### config.mk
export PLATFORM = ihp-sg13g2
export DESIGN_NAME = posit_reduce_sequencer
export DESIGN_NICKNAME = d
export VERILOG_FILES = /design/src/rtl/pe_pkg.sv /design/src/rtl/posit_reduce_sequencer.sv
export SDC_FILE = /design/constraint.sdc
export NUM_CORES = 1
export LEC_CHECK = 0
export BUFFER_PORTS_ARGS = -buffer_cell sg13g2_buf_2
export CORE_MARGIN = 17
export CORE_UTILIZATION = 48
export CTS_BUF_LIST = sg13g2_buf_4 sg13g2_buf_8
export DETAILED_ROUTE_END_ITERATION = 10
export HOLD_SLACK_MARGIN = 0.02
export PLACE_DENSITY = 0.79
export SLEW_MARGIN = 15
export SYNTH_ARGS = -nofsm -noshare
export SYNTH_HDL_FRONTEND = slang
export SYNTH_SLANG_ARGS = --single-unit
### constraint.sdc
create_clock -name clk -period 1.2 [get_ports clk]
set_input_delay 0.12 -clock clk [delete_from_list [all_inputs] [get_ports clk]]
set_output_delay 0.12 -clock clk [all_outputs]
set_load 0.005 [all_outputs]
### src/rtl/pe_pkg.sv
// Shared PE datapath types: lane-precision encodings and the reduce FSM state.
// Latency: n/a (types, constants and a pure helper only).
// Backpressure: n/a.
package pe_pkg;

    // Lane precision of a 32-bit packed posit word.
    localparam int PRECISION_CONFIG_L = 2;

    localparam logic [PRECISION_CONFIG_L-1:0] PRECISION_CONFIG_8B  = 2'd0; // 4 x 8b
    localparam logic [PRECISION_CONFIG_L-1:0] PRECISION_CONFIG_16B = 2'd1; // 2 x 16b
    localparam logic [PRECISION_CONFIG_L-1:0] PRECISION_CONFIG_32B = 2'd2; // 1 x 32b

    // Reduction sequencer states.
    typedef enum logic [2:0] {
        RS_IDLE = 3'd0,
        RS_LOAD = 3'd1,
        RS_ACC  = 3'd2,
        RS_EXEC = 3'd3,
        RS_DONE = 3'd4
    } reduce_state_t;

    // Number of posit lanes packed into one word for a given precision.
    // Unknown encodings fall back to a single 32b lane.
    function automatic int lanes_per_word(input logic [PRECISION_CONFIG_L-1:0] mode);
        case (mode)
            PRECISION_CONFIG_8B:  return 4;
            PRECISION_CONFIG_16B: return 2;
            default:              return 1;
        endcase
    endfunction

endpackage

### src/rtl/posit_reduce_sequencer.sv
// Sum/product reduction of a posit word stream through the shared posit_arith_unit.
// Latency: first word 1 cycle, then ARITH_LAT+2 cycles per word; result ARITH_LAT+2 cycles after last accept.
// Backpressure: in_ready only in LOAD/ACC (in_valid low stalls); out_valid held with stable data until out_ready.
//
// Ports:
//   clk, rst                        clock, synchronous active-high reset
//   start, cfg_mode/mul/len         reduction request; cfg sampled with start in IDLE only
//   busy                            high whenever not IDLE
//   in_valid/in_ready/in_data       operand word stream (valid/ready)
//   arith_in_0/in_1/mode/mul_en     registered drive of posit_arith_unit (accumulator, operand, cfg)
//   arith_out                       posit_arith_unit result, captured after ARITH_LAT+1 EXEC cycles
//   out_valid/out_ready/out_data    reduction result (valid/ready), out_data is the accumulator
module posit_reduce_sequencer
    import pe_pkg::*;
#(
    parameter int LEN_W     = 16,
    parameter int ARITH_LAT = 0
) (
    input  logic                          clk,
    input  logic                          rst,
    input  logic                          start,
    input  logic [PRECISION_CONFIG_L-1:0] cfg_mode,
    input  logic                          cfg_mul,
    input  logic [LEN_W-1:0]              cfg_len,
    output logic                          busy,
    input  logic                          in_valid,
    output logic                          in_ready,
    input  logic [31:0]                   in_data,
    output logic [31:0]                   arith_in_0,
    output logic [31:0]                   arith_in_1,
    output logic [PRECISION_CONFIG_L-1:0] arith_mode,
    output logic                          arith_mul_en,
    input  logic [31:0]                   arith_out,
    output logic                          out_valid,
    input  logic                          out_ready,
    output logic [31:0]                   out_data
);

    // The EXEC wait counter is 2 bits wide, so the arith latency is bounded to 0..3.
    localparam logic [1:0]       LAT_L = 2'(ARITH_LAT);
    localparam logic [LEN_W-1:0] ONE_L = LEN_W'(1);

    reduce_state_t                 state;
    logic [31:0]                   acc_q;
    logic [31:0]                   op_q;
    logic [LEN_W-1:0]              rem;
    logic [1:0]                    wcnt;
    logic [PRECISION_CONFIG_L-1:0] mode_q;
    logic                          mul_q;

    wire accept = in_valid && in_ready;

    // The arith unit sees only registers, so its inputs never glitch.
    assign arith_in_0   = acc_q;
    assign arith_in_1   = op_q;
    assign arith_mode   = mode_q;
    assign arith_mul_en = mul_q;

    // Result is read straight from the accumulator; acc_q does not move in DONE.
    assign out_data     = acc_q;

    // busy, in_ready and out_valid are registered and updated together with
    // the state transition so they always line up with the state they describe.
    always_ff @(posedge clk) begin
        if (rst) begin
            state     <= RS_IDLE;
            acc_q     <= '0;
            op_q      <= '0;
            rem       <= '0;
            wcnt      <= '0;
            mode_q    <= '0;
            mul_q     <= 1'b0;
            busy      <= 1'b0;
            in_ready  <= 1'b0;
            out_valid <= 1'b0;
        end else begin
            case (state)
                RS_IDLE: begin
                    if (start) begin
                        mode_q <= cfg_mode;
                        mul_q  <= cfg_mul;
                        rem    <= cfg_len;
                        busy   <= 1'b1;
                        if (cfg_len == '0) begin
                            // Empty reduction yields posit zero.
                            acc_q     <= '0;
                            out_valid <= 1'b1;
                            state     <= RS_DONE;
                        end else begin
                            in_ready <= 1'b1;
                            state    <= RS_LOAD;
                        end
                    end
                end

                RS_LOAD: begin
                    // First word seeds the accumulator without an arith operation.
                    if (accept) begin
                        acc_q <= in_data;
                        rem   <= rem - ONE_L;
                        if (rem == ONE_L) begin
                            in_ready  <= 1'b0;
                            out_valid <= 1'b1;
                            state     <= RS_DONE;
                        end else begin
                            state <= RS_ACC;
                        end
                    end
                end

                RS_ACC: begin
                    if (accept) begin
                        op_q     <= in_data;
                        rem      <= rem - ONE_L;
                        wcnt     <= '0;
                        in_ready <= 1'b0;
                        state    <= RS_EXEC;
                    end
                end

                RS_EXEC: begin
                    // acc_q/op_q are held for ARITH_LAT+1 cycles; the result is
                    // taken on the last one, when the unit's output is settled.
                    if (wcnt == LAT_L) begin
                        acc_q <= arith_out;
                        if (rem == '0) begin
                            out_valid <= 1'b1;
                            state     <= RS_DONE;
                        end else begin
                            in_ready <= 1'b1;
                            state    <= RS_ACC;
                        end
                    end else begin
                        wcnt <= wcnt + 2'd1;
                    end
                end

                RS_DONE: begin
                    if (out_ready) begin
                        out_valid <= 1'b0;
                        busy      <= 1'b0;
                        state     <= RS_IDLE;
                    end
                end

                default: begin
                    busy      <= 1'b0;
                    in_ready  <= 1'b0;
                    out_valid <= 1'b0;
                    state     <= RS_IDLE;
                end
            endcase
        end
    end

    // Words may only be taken while the FSM is collecting operands.
    a_accept_in_load_acc: assert property (@(posedge clk) disable iff (rst)
        accept |-> (state == RS_LOAD || state == RS_ACC));

endmodule
==> qor.yml, run 1 <==
worst_slack_ns: -0.0377
rr_worst_depth: 8
grt_pass1_wl_mm: 34.7
wirelength_mm: 23.1
hold_class: "primary input to flop"
fin_nets: 1031
syn-cell-area_mm2: 0.00943
p_int_w: 0.00784
die_w_um: 174
dieArea_mm2: 0.0303
tightest_slew_ns: 0.270
final_cells: 946
postSynthCellCount: 591
antenna_found_initial: 0
p_clk_share_pct: 16.7
antenna_cells: 0
yosys_register_bits: 91
first_global_vias: 5084
seqPwrFrac_pct: 45.5
setup_viol: 29
crit_type: "flop to flop"
track_usage_pct: 9.94
power.density_mw_per_mm2: 840
portBuffers: 189
critPathRequiredTime_ns: 1.29
hold_end: "arith_mul_en"
rrSetupSlack_ns: -0.04
coreArea_mm2: 0.0190
finish.utilization_pct: 67.7
cts.path.max_buffers: 2
place.gp.congestion: 0.570
fin_area_mm2: 0.0129
vias: 5263
cp-start-kind: "flop"
routedWlPerCell_um: 24.5
finalHoldViolCount: 0
ys_seq_area_share_pct: 47.3
die_h_um: 174
firstDrtPassIters: 4
cp-end-kind: "flop"
maxCapViolCount: 0
switching_share_pct: 27.5
drt_iter0_markers: 306
grt_max_degree: 17
holdCritStartpoint: "cfg_mul"
fillCellCount: 947
yosys_warnings: 1
p_sw_w: 0.00298
leakagePower_nw: 469
drv_fanout: 1
worstPathArrival_ns: 1.33
finalSetupTns_ns: -0.437
avgSynthCellArea_um2: 16.0
cts_inserted_buffers: 17
combinationalPowerShare_pct: 37.8
initial_utilization_pct: 49.6
max_clock_freq_mhz: 808
drc: 0
period_needed_ns: 1.24
hold_slack_ns: 0.0672
fin_skew_ns: 0.00280
ys_types: 32
vias_per_cell: 5.56
status: "complete, but fails checks"
slew_headroom_pct: 89.2
whs_path_depth: 3
finalCritPeriodShare_pct: 103
ant_nets: 0
clock-root-buffer: "buf_8"
grt-ovfl-total: 0
hold_buffers: 0
dp_cells: 911
r2r-start: "state[1]"
clkLatencyLatePin_ns: 0.23
drv_slew: 0
r2r-end: "arith_in_1[19]"
drive_above_1_share_pct: 30.2
rows: 36
rsz0062_at_grt: "yes"
cts.htree.levels: 4
violations: "max-fanout violations, negative setup slack"
syn_to_final_growth_pct: 36.5
clkTransAtPathRegs_ns: 0.03
cts_tree: "done"
nWellTaps: 0
worstPathMaxFanout: 8
hpwl_mm: 18.9
vdd_ir_drop_max_v: 0.0153
place_area_mm2: 0.0120
clkSinkCount: 91
num_io_pins: 190
[power groups by stage]
stage | sequential [W] | combinational [W] | clock (W)
after floorplan | 0.00489 | 0.00263 | 0
after global placement | 0.00492 | 0.00351 | 0
after detailed placement | 0.00494 | 0.00361 | 0
after CTS | 0.00490 | 0.00376 | 0.00185
after global routing | 0.00496 | 0.00441 | 0.00196
final | 0.00492 | 0.00409 | 0.00181
[what timing repair did]
item                       CTS  global route
pin swaps                    7            13
setup endpoints to repair   79            82
setup buffers                6             7
gates resized for setup     17            41
[synthesized netlist by cell type]
library cell / instances / area, um^2
nand2b_1: 38 / 345
a22oi_1: 4 / 43.4
and4_1: 1 / 14.5
nor4_1: 2 / 21.8
nand4_1: 5 / 54.4
a21oi_1: 90 / 816
nand2_1: 81 / 588
nand3_1: 43 / 390
or4_1: 2 / 29.0
dfrbpq_1: 91 / 4460
o21ai_1: 30 / 272
nor2_1: 17 / 123
buf_2: 5 / 45.4
buf_1: 62 / 450
and2_1: 10 / 90.7
tiehi: 1 / 7.26
nand3b_1: 1 / 12.7
a221oi_1: 8 / 116
inv_1: 8 / 43.5
nor3_1: 16 / 145
or2_1: 3 / 27.2
buf_4: 3 / 43.5
mux2_1: 35 / 635
or3_1: 2 / 25.4
nor2_2: 2 / 21.8
and3_1: 2 / 25.4
buf_16: 4 / 181
xor2_1: 2 / 29.0
nor2b_1: 8 / 72.6
nor4_2: 4 / 87.1
buf_8: 7 / 165
a21o_1: 4 / 50.8
[final cells by class]
class / count / area [um^2] / share of cell area, %
Sequential cell: 91 / 4460 / 34.7
Multi-Input combinational cell: 410 / 4180 / 32.5
Timing Repair Buffer: 324 / 3100 / 24.1
Tie cell: 91 / 660 / 5.13
Clock buffer: 17 / 401 / 3.11
Inverter: 8 / 43.5 / 0.338
Clock inverter: 5 / 27.2 / 0.211
[worst max-delay path by stage]
| stage | cells past startpoint | from | to |
|---|---|---|---|
| after floorplan | 7 | cfg_len[11] | arith_in_0[16] |
| after global placement | 9 | cfg_len[11] | arith_in_0[27] |
| after detailed placement | 9 | cfg_len[3] | arith_in_0[10] |
| after CTS | 9 | state[1] | arith_in_0[16] |
| after global routing | 8 | state[1] | rem[5] |
| final | 8 | state[1] | arith_in_1[19] |
[layer usage]
metal | share of wire [%] | up-vias | global-route usage [%] | wire length (um)
Metal1 | - | 2697 | - | -
Metal4 | 4.1 | 4 | 0.134 | 946
Metal2 | 56 | 2377 | 27.1 | 13000
Metal5 | 0.060 | - | 0 | 14
Metal3 | 40 | 185 | 14.1 | 9220
[cell families after synthesis]
| family | Yosys count | share of synthesized area [%] |
|---|---|---|
| AND/OR/NAND/NOR | 237 | 22.0 |
| buffers and inverters | 89 | 9.85 |
| other | 1 | 0.0770 |
| XOR/XNOR | 2 | 0.308 |
| multiplexers | 35 | 6.73 |
| AO/OA/AOI/OAI | 136 | 13.8 |
| flip-flops | 91 | 47.3 |
[worst max-delay path: stages, from the launching register on]
cell and delay (ns):
dfrbpq_2 0.23, buf_1 0.11, buf_8 0.09, nor2b_2 0.12
and3_2 0.17, buf_8 0.09, buf_2 0.10, nand2_1 0.09
a21oi_1 0.10
[state kept, by name, indices dropped and copies added (netlist names)]
name	count
arith_in_0	32
arith_in_1	32
rem	16
state	3
arith_mode	2
wcnt	2
arith_mul_en	1
busy	1
in_ready	1
out_valid	1
[through the flow]
stage                     power, W  setup WS, ns
after global routing        0.0113        -0.143
after floorplan            0.00752        0.0344
after detailed placement   0.00855        -0.227
after CTS                   0.0105       -0.0241
after global placement     0.00844        -0.186
final                       0.0108       -0.0377
[cells in the final DEF (no fill, tap or decap), drive strengths merged, types with 8 or more instances in the layout]
| master | netlist | final |
|---|---|---|
| and2 | 10 | 10 |
| tiehi | 1 | 91 |
| buf | 81 | 341 |
| inv | 8 | 13 |
| o21ai | 30 | 30 |
| nand2b | 38 | 38 |
| a221oi | 8 | 8 |
| nor2 | 19 | 19 |
| nand3 | 43 | 43 |
| a21oi | 90 | 90 |
| dfrbpq | 91 | 91 |
| nor2b | 8 | 8 |
| nor3 | 16 | 16 |
| mux2 | 35 | 35 |
| nand2 | 81 | 81 |
Note: power is estimated with default switching activity, not from simulation.
==> run 2: changes to the inputs <==
--- a/config.mk
+++ b/config.mk
@@ -6,13 +6,14 @@
 export NUM_CORES = 1
 export LEC_CHECK = 0
 export BUFFER_PORTS_ARGS = -buffer_cell sg13g2_buf_2
+export CAP_MARGIN = 20
 export CORE_MARGIN = 17
 export CORE_UTILIZATION = 48
 export CTS_BUF_LIST = sg13g2_buf_4 sg13g2_buf_8
 export DETAILED_ROUTE_END_ITERATION = 10
 export HOLD_SLACK_MARGIN = 0.02
 export PLACE_DENSITY = 0.79
-export SLEW_MARGIN = 15
+export RECOVER_POWER = 100
 export SYNTH_ARGS = -nofsm -noshare
 export SYNTH_HDL_FRONTEND = slang
 export SYNTH_SLANG_ARGS = --single-unit
==> qor.yml, run 2 (same netlist as run 1, synthesis figures left out) <==
finalCritPeriodShare_pct: 103  # about the same
die_h_um: 174  # unchanged
tightest_slew_ns: 0.271  # was 0.270 ns
whs_path_depth: 3  # unchanged
cp-end-kind: "flop"  # unchanged
clkSinkCount: 91  # unchanged
initial_utilization_pct: 49.6  # unchanged
hold_end: "arith_mode[0]"  # was arith_mul_en
first_global_vias: 5084  # unchanged
hpwl_mm: 18.9  # unchanged
path_buf_inv: 4  # unchanged
cts.htree.levels: 4  # unchanged
drv_fanout: 1  # unchanged
drt_iter0_markers: 287  # was 306
fin_skew_ns: 0.00253  # was 0.00280 ns
setup_viol: 32  # was 29
clkLatencyLatePin_ns: 0.23  # about the same
holdCritStartpoint: "cfg_mode[0]"  # was cfg_mul
wl_metal2_mm: 12.9  # was 13.0 mm
place_area_mm2: 0.0120  # unchanged
finalHoldViolCount: 0  # unchanged
portBuffers: 189  # unchanged
finish.utilization_pct: 66.8  # was 67.7%
final_common_cell: "buf_1"  # was buf_2
coreArea_mm2: 0.0190  # unchanged
vias_per_cell: 5.51  # was 5.56
cts_tree: "done"  # unchanged
leakagePower_nw: 465  # was 469 nW
maxCapViolCount: 0  # unchanged
r2r-start: "state[1]"  # unchanged
crit_type: "flop to flop"  # unchanged
status: "complete, but fails checks"  # unchanged
final_cell_mix: "buf_1, buf_2, tiehi"  # was buf_2, tiehi, buf_1
worstPathMaxFanout: 8  # unchanged
grt_pass1_wl_mm: 34.7  # unchanged
rsz0062_at_grt: "yes"  # unchanged
critPathRequiredTime_ns: 1.30  # was 1.29 ns
cp-start-kind: "flop"  # unchanged
clock-root-buffer: "buf_8"  # unchanged
antenna_cells: 0  # unchanged
grt-ovfl-total: 0  # unchanged
crit_path_top_delay_cell: "dfrbpq_2"  # unchanged
drc: 0  # unchanged
period_needed_ns: 1.24  # about the same
path_cells: "buf_2 -> nand3b_1 -> o21ai_1 -> a221oi_1 -> buf_2 -> buf_8 -> buf_8 -> nand2b_1 -> a21oi_2"  # was buf_1 -> buf_8 -> nor2b_2 -> and3_2 -> buf_8 -> buf_2 -> nand2_1 -> a21oi_1
track_usage_pct: 9.94  # unchanged
hold_buffers: 0  # unchanged
fin_area_mm2: 0.0127  # was 0.0129 mm^2
num_io_pins: 190  # unchanged
vias: 5210  # was 5263
vdd_ir_drop_max_v: 0.00975  # was 0.0153 V
grt_max_degree: 17  # unchanged
power.density_mw_per_mm2: 847  # was 840 mW/mm^2
wirelength_mm: 23.0  # was 23.1 mm
max_clock_freq_mhz: 809  # was 808 MHz
routedWlPerCell_um: 24.3  # was 24.5 um
ant_nets: 0  # unchanged
path_depth: 9  # was 8
fin_nets: 1031  # unchanged
hold_class: "primary input to flop"  # unchanged
fillCellCount: 989  # was 947
cts.path.max_buffers: 2  # unchanged
worstPathArrival_ns: 1.33  # about the same
slew_headroom_pct: 89.2  # about the same
place.gp.congestion: 0.570  # unchanged
clkTransAtPathRegs_ns: 0.03  # about the same
cts_inserted_buffers: 17  # unchanged
nWellTaps: 0  # unchanged
dp_cells: 911  # unchanged
final_cells: 946  # unchanged
rows: 36  # unchanged
syn_to_final_growth_pct: 34.6  # was 36.5%
rrSetupSlack_ns: -0.04  # about the same
dr_wl_metal4_um: 909  # was 946 um
antenna_found_initial: 0  # unchanged
total_power_w: 0.0108  # about the same
route.metal3.wl_mm: 9.13  # was 9.22 mm
r2r-end: "arith_in_0[20]"  # was arith_in_1[19]
dieArea_mm2: 0.0303  # unchanged
firstDrtPassIters: 4  # unchanged
violations: "max-fanout violations, negative setup slack"  # unchanged
rr_worst_depth: 9  # was 8
die_w_um: 174  # unchanged
drive_above_1_share_pct: 19.7  # was 30.2%
slowest_delay_ns: 0.23  # about the same
drv_slew: 0  # unchanged
crit_family: "buffers and inverters"  # unchanged
finalSetupTns_ns: -0.498  # was -0.437 ns
worst_slack_ns: -0.0356  # was -0.0377 ns
run 2: cell types whose count changed in the layout (fill, tap and decap cells not counted):
cell,before,now
buf_2,210,110
buf_1,90,190
run 2: metal layers:
layer / global-route usage, % / part of all wire, % / up-vias
Metal1: - / - / 2696
Metal4: 0.134 / 4.0 / 2
Metal5: 0 / 0.044 / -
Metal3: 14.1 / 40 / 158
Metal2: 27.1 / 56 / 2354
run 2: area by class of cell:
type / instances / area [um^2] / share of cell area, %
Inverter: 8 / 43.5 / 0.343
Clock buffer: 17 / 401 / 3.16
Sequential cell: 91 / 4460 / 35.2
Clock inverter: 5 / 27.2 / 0.214
Timing Repair Buffer: 324 / 2920 / 23.0
Multi-Input combinational cell: 410 / 4180 / 32.9
Tie cell: 91 / 660 / 5.20
run 2: repair_timing:
item | CTS | global route
setup endpoints to repair | 79 | 82
hold endpoints to repair | 0 | 0
resized for setup | 17 | 41
setup buffers | 6 | 7
pin swaps | 7 | 13
run 2: power breakdown:
part / internal (W) / switching, W
sequential: 0.00470 / 0.000216
combinational: 0.00204 / 0.00199
clock: 0.00104 / 0.000759
run 2: worst max path at each step:
stage	startpoint	to	slack (ns)
floorplan	cfg_len[11]	arith_in_0[16]	0.03
global placement	cfg_len[11]	arith_in_0[27]	-0.19
detailed placement	cfg_len[3]	arith_in_0[10]	-0.23
CTS	state[1]	arith_in_0[16]	-0.02
global route	state[1]	rem[5]	-0.14
finish	state[1]	arith_in_0[20]	-0.04
run 2: tightest hold or removal path, delay by kind of cell:
kind / cells / cell delay, ns
buf+inv: 1 / 0.06
simple gates: 1 / 0.03
compound gates: 1 / 0.05
run 2: stage by stage:
stage	worst slack [ns]	hold slack [ns]
finish	-0.0356	0.0688
global route	-0.143	0.0457
CTS	-0.0241	0.0542
detailed placement	-0.227	0.291
global placement	-0.186	0.287
floorplan	0.0344	0.226
==> run 3: changes to the inputs <==
==> constraint.sdc (replaced) <==
create_clock -name clk -period 1.1 [get_ports clk]
set_input_delay 0.11 -clock clk [delete_from_list [all_inputs] [get_ports clk]]
set_output_delay 0.11 -clock clk [all_outputs]
set_load 0.005 [all_outputs]
==> qor.yml, run 3 (same netlist as run 1, synthesis figures left out) <==
vdd_ir_drop_max_v: 0.0127  # was 0.00975 V
antenna_found_initial: 0  # unchanged
cts.htree.levels: 4  # unchanged
rows: 36  # unchanged
p_int_w: 0.00926  # was 0.00778 W
critPathRequiredTime_ns: 1.20  # was 1.30 ns
p_sw_w: 0.00349  # was 0.00297 W
antenna_cells: 0  # unchanged
vias: 5482  # was 5210
status: "complete, but fails checks"  # unchanged
clock-root-buffer: "buf_8"  # unchanged
dieArea_mm2: 0.0303  # unchanged
crit_type: "flop to flop"  # unchanged
syn_to_final_growth_pct: 41.9  # was 34.6%
fin_area_mm2: 0.0134  # was 0.0127 mm^2
max_clock_freq_mhz: 740  # was 809 MHz
final_cell_mix: "buf_1, buf_2, tiehi"  # unchanged
drv_slew: 0  # unchanged
preCtsSetupSlack_ns: -0.541  # was -0.227 ns
die_w_um: 174  # unchanged
fillCellCount: 901  # was 989
hold_buffers: 0  # unchanged
clkSinkCount: 91  # unchanged
place_area_mm2: 0.0124  # was 0.0120 mm^2
combinationalPowerShare_pct: 42.5  # was 37.5%
place.gp.congestion: 0.567  # was 0.570
grt_pass1_wl_mm: 36.8  # was 34.7 mm
final_common_cell: "buf_1"  # unchanged
leakagePower_nw: 449  # was 465 nW
finalHoldViolCount: 0  # unchanged
clkLatencyLatePin_ns: 0.23  # about the same
ant_nets: 0  # unchanged
worstPathArrival_ns: 1.45  # was 1.33 ns
cts_tree: "done"  # unchanged
track_usage_pct: 10.5  # was 9.94%
worstPathMaxFanout: 5  # was 8
hold_class: "primary input to flop"  # unchanged
drt_iter0_markers: 279  # was 287
switching_share_pct: 27.4  # was 27.6%
cp-end-kind: "flop"  # unchanged
drv_fanout: 1  # unchanged
cts.path.max_buffers: 2  # unchanged
num_io_pins: 190  # unchanged
fin_nets: 1060  # was 1031
grt-ovfl-total: 0  # unchanged
drive_above_1_share_pct: 21.3  # was 19.7%
firstDrtPassIters: 5  # was 4
routedWlPerCell_um: 25.1  # was 24.3 um
finalCritPeriodShare_pct: 123  # was 103%
nWellTaps: 0  # unchanged
portBuffers: 189  # unchanged
cts_inserted_buffers: 17  # unchanged
hpwl_mm: 19.6  # was 18.9 mm
first_global_vias: 5372  # was 5084
vias_per_cell: 5.62  # was 5.51
finish.utilization_pct: 70.4  # was 66.8%
grt_max_degree: 17  # unchanged
tightest_slew_ns: 0.192  # was 0.271 ns
initial_utilization_pct: 49.6  # unchanged
clkTransAtPathRegs_ns: 0.03  # about the same
fin_skew_ns: 0.00240  # was 0.00253 ns
finalSetupTns_ns: -9.23  # was -0.498 ns
rsz0062_at_grt: "yes"  # unchanged
register_area_mm2: 0.00447  # was 0.00446 mm^2
seqPwrFrac_pct: 42.1  # was 45.7%
period_needed_ns: 1.35  # was 1.24 ns
coreArea_mm2: 0.0190  # unchanged
power.density_mw_per_mm2: 953  # was 847 mW/mm^2
violations: "max-fanout violations, negative setup slack"  # unchanged
worst_slack_ns: -0.252  # was -0.0356 ns
wirelength_mm: 24.4  # was 23.0 mm
maxCapViolCount: 0  # unchanged
p_clk_share_pct: 15.4  # was 16.8%
multiInputGateArea_mm2: 0.00418  # about the same
die_h_um: 174  # unchanged
hold_slack_ns: 0.0550  # was 0.0688 ns
setup_viol: 85  # was 32
drc: 0  # unchanged
slew_headroom_pct: 92.3  # was 89.2%
cp-start-kind: "flop"  # unchanged
==> run 3: cell types whose count changed in the layout (fill, tap and decap cells not counted), sizes merged <==
cell  change
buf      +29
==> run 3: worst max-delay path: stages, from the launching register on <==
cell,delay [ns]
dfrbpq_1,0.22
nand3b_1,0.17
o21ai_1,0.16
a221oi_1,0.09
buf_4,0.13
buf_8,0.08
buf_16,0.07
buf_8,0.07
buf_16,0.07
nand2b_1,0.09
a21oi_1,0.08
==> run 3: repair_timing <==
action | in CTS | in global routing
setup endpoints to repair | 87 | 90
pin swaps | 21 | 33
resized for setup | 50 | 29
setup buffers | 11 | 10
hold endpoints to repair | 0 | 0
==> run 3: cell type report <==
cell class                      count  area share (%)
Clock buffer                       17            3.00
Clock inverter                      5           0.203
Inverter                            8           0.325
Timing Repair Buffer              353            26.9
Multi-Input combinational cell    410            31.2
Sequential cell                    91            33.4
Tie cell                           91            4.93
==> run 3: path summary, 6_finish.rpt <==
check	depth (start not counted)	slack [ns]	start	to
worst max register to register	10	-0.25	state[2]	arith_in_0[29]
worst max-delay path	10	-0.25	state[2]	arith_in_0[29]
worst min register to register	2	0.29	arith_in_1[31]	arith_in_1[31]
worst min-delay path	3	0.05	cfg_mode[0]	arith_mode[0]
==> run 3: power groups by stage <==
stage	sequential (W)	clock (W)	combinational (W)
after detailed placement	0.00538	0	0.00438
after global routing	0.00541	0.00213	0.00581
after CTS	0.00537	0.00201	0.00495
after global placement	0.00536	0	0.00423
after floorplan	0.00534	0	0.00290
final	0.00537	0.00197	0.00542
==> run 3: routing by layer <==
layer	GRT usage [%]	up-vias	routed length, um
Metal5	0	-	0
Metal4	0.685	0	1130
Metal3	14.1	171	9380
Metal2	29.2	2558	13900
Metal1	-	2753	-
==> run 3: stage by stage <==
stage,cells,power [W]
after floorplan,681,0.00824
after global placement,932,0.00959
after detailed placement,933,0.00976
after CTS,966,0.0123
after global routing,975,0.0133
final,975,0.0128
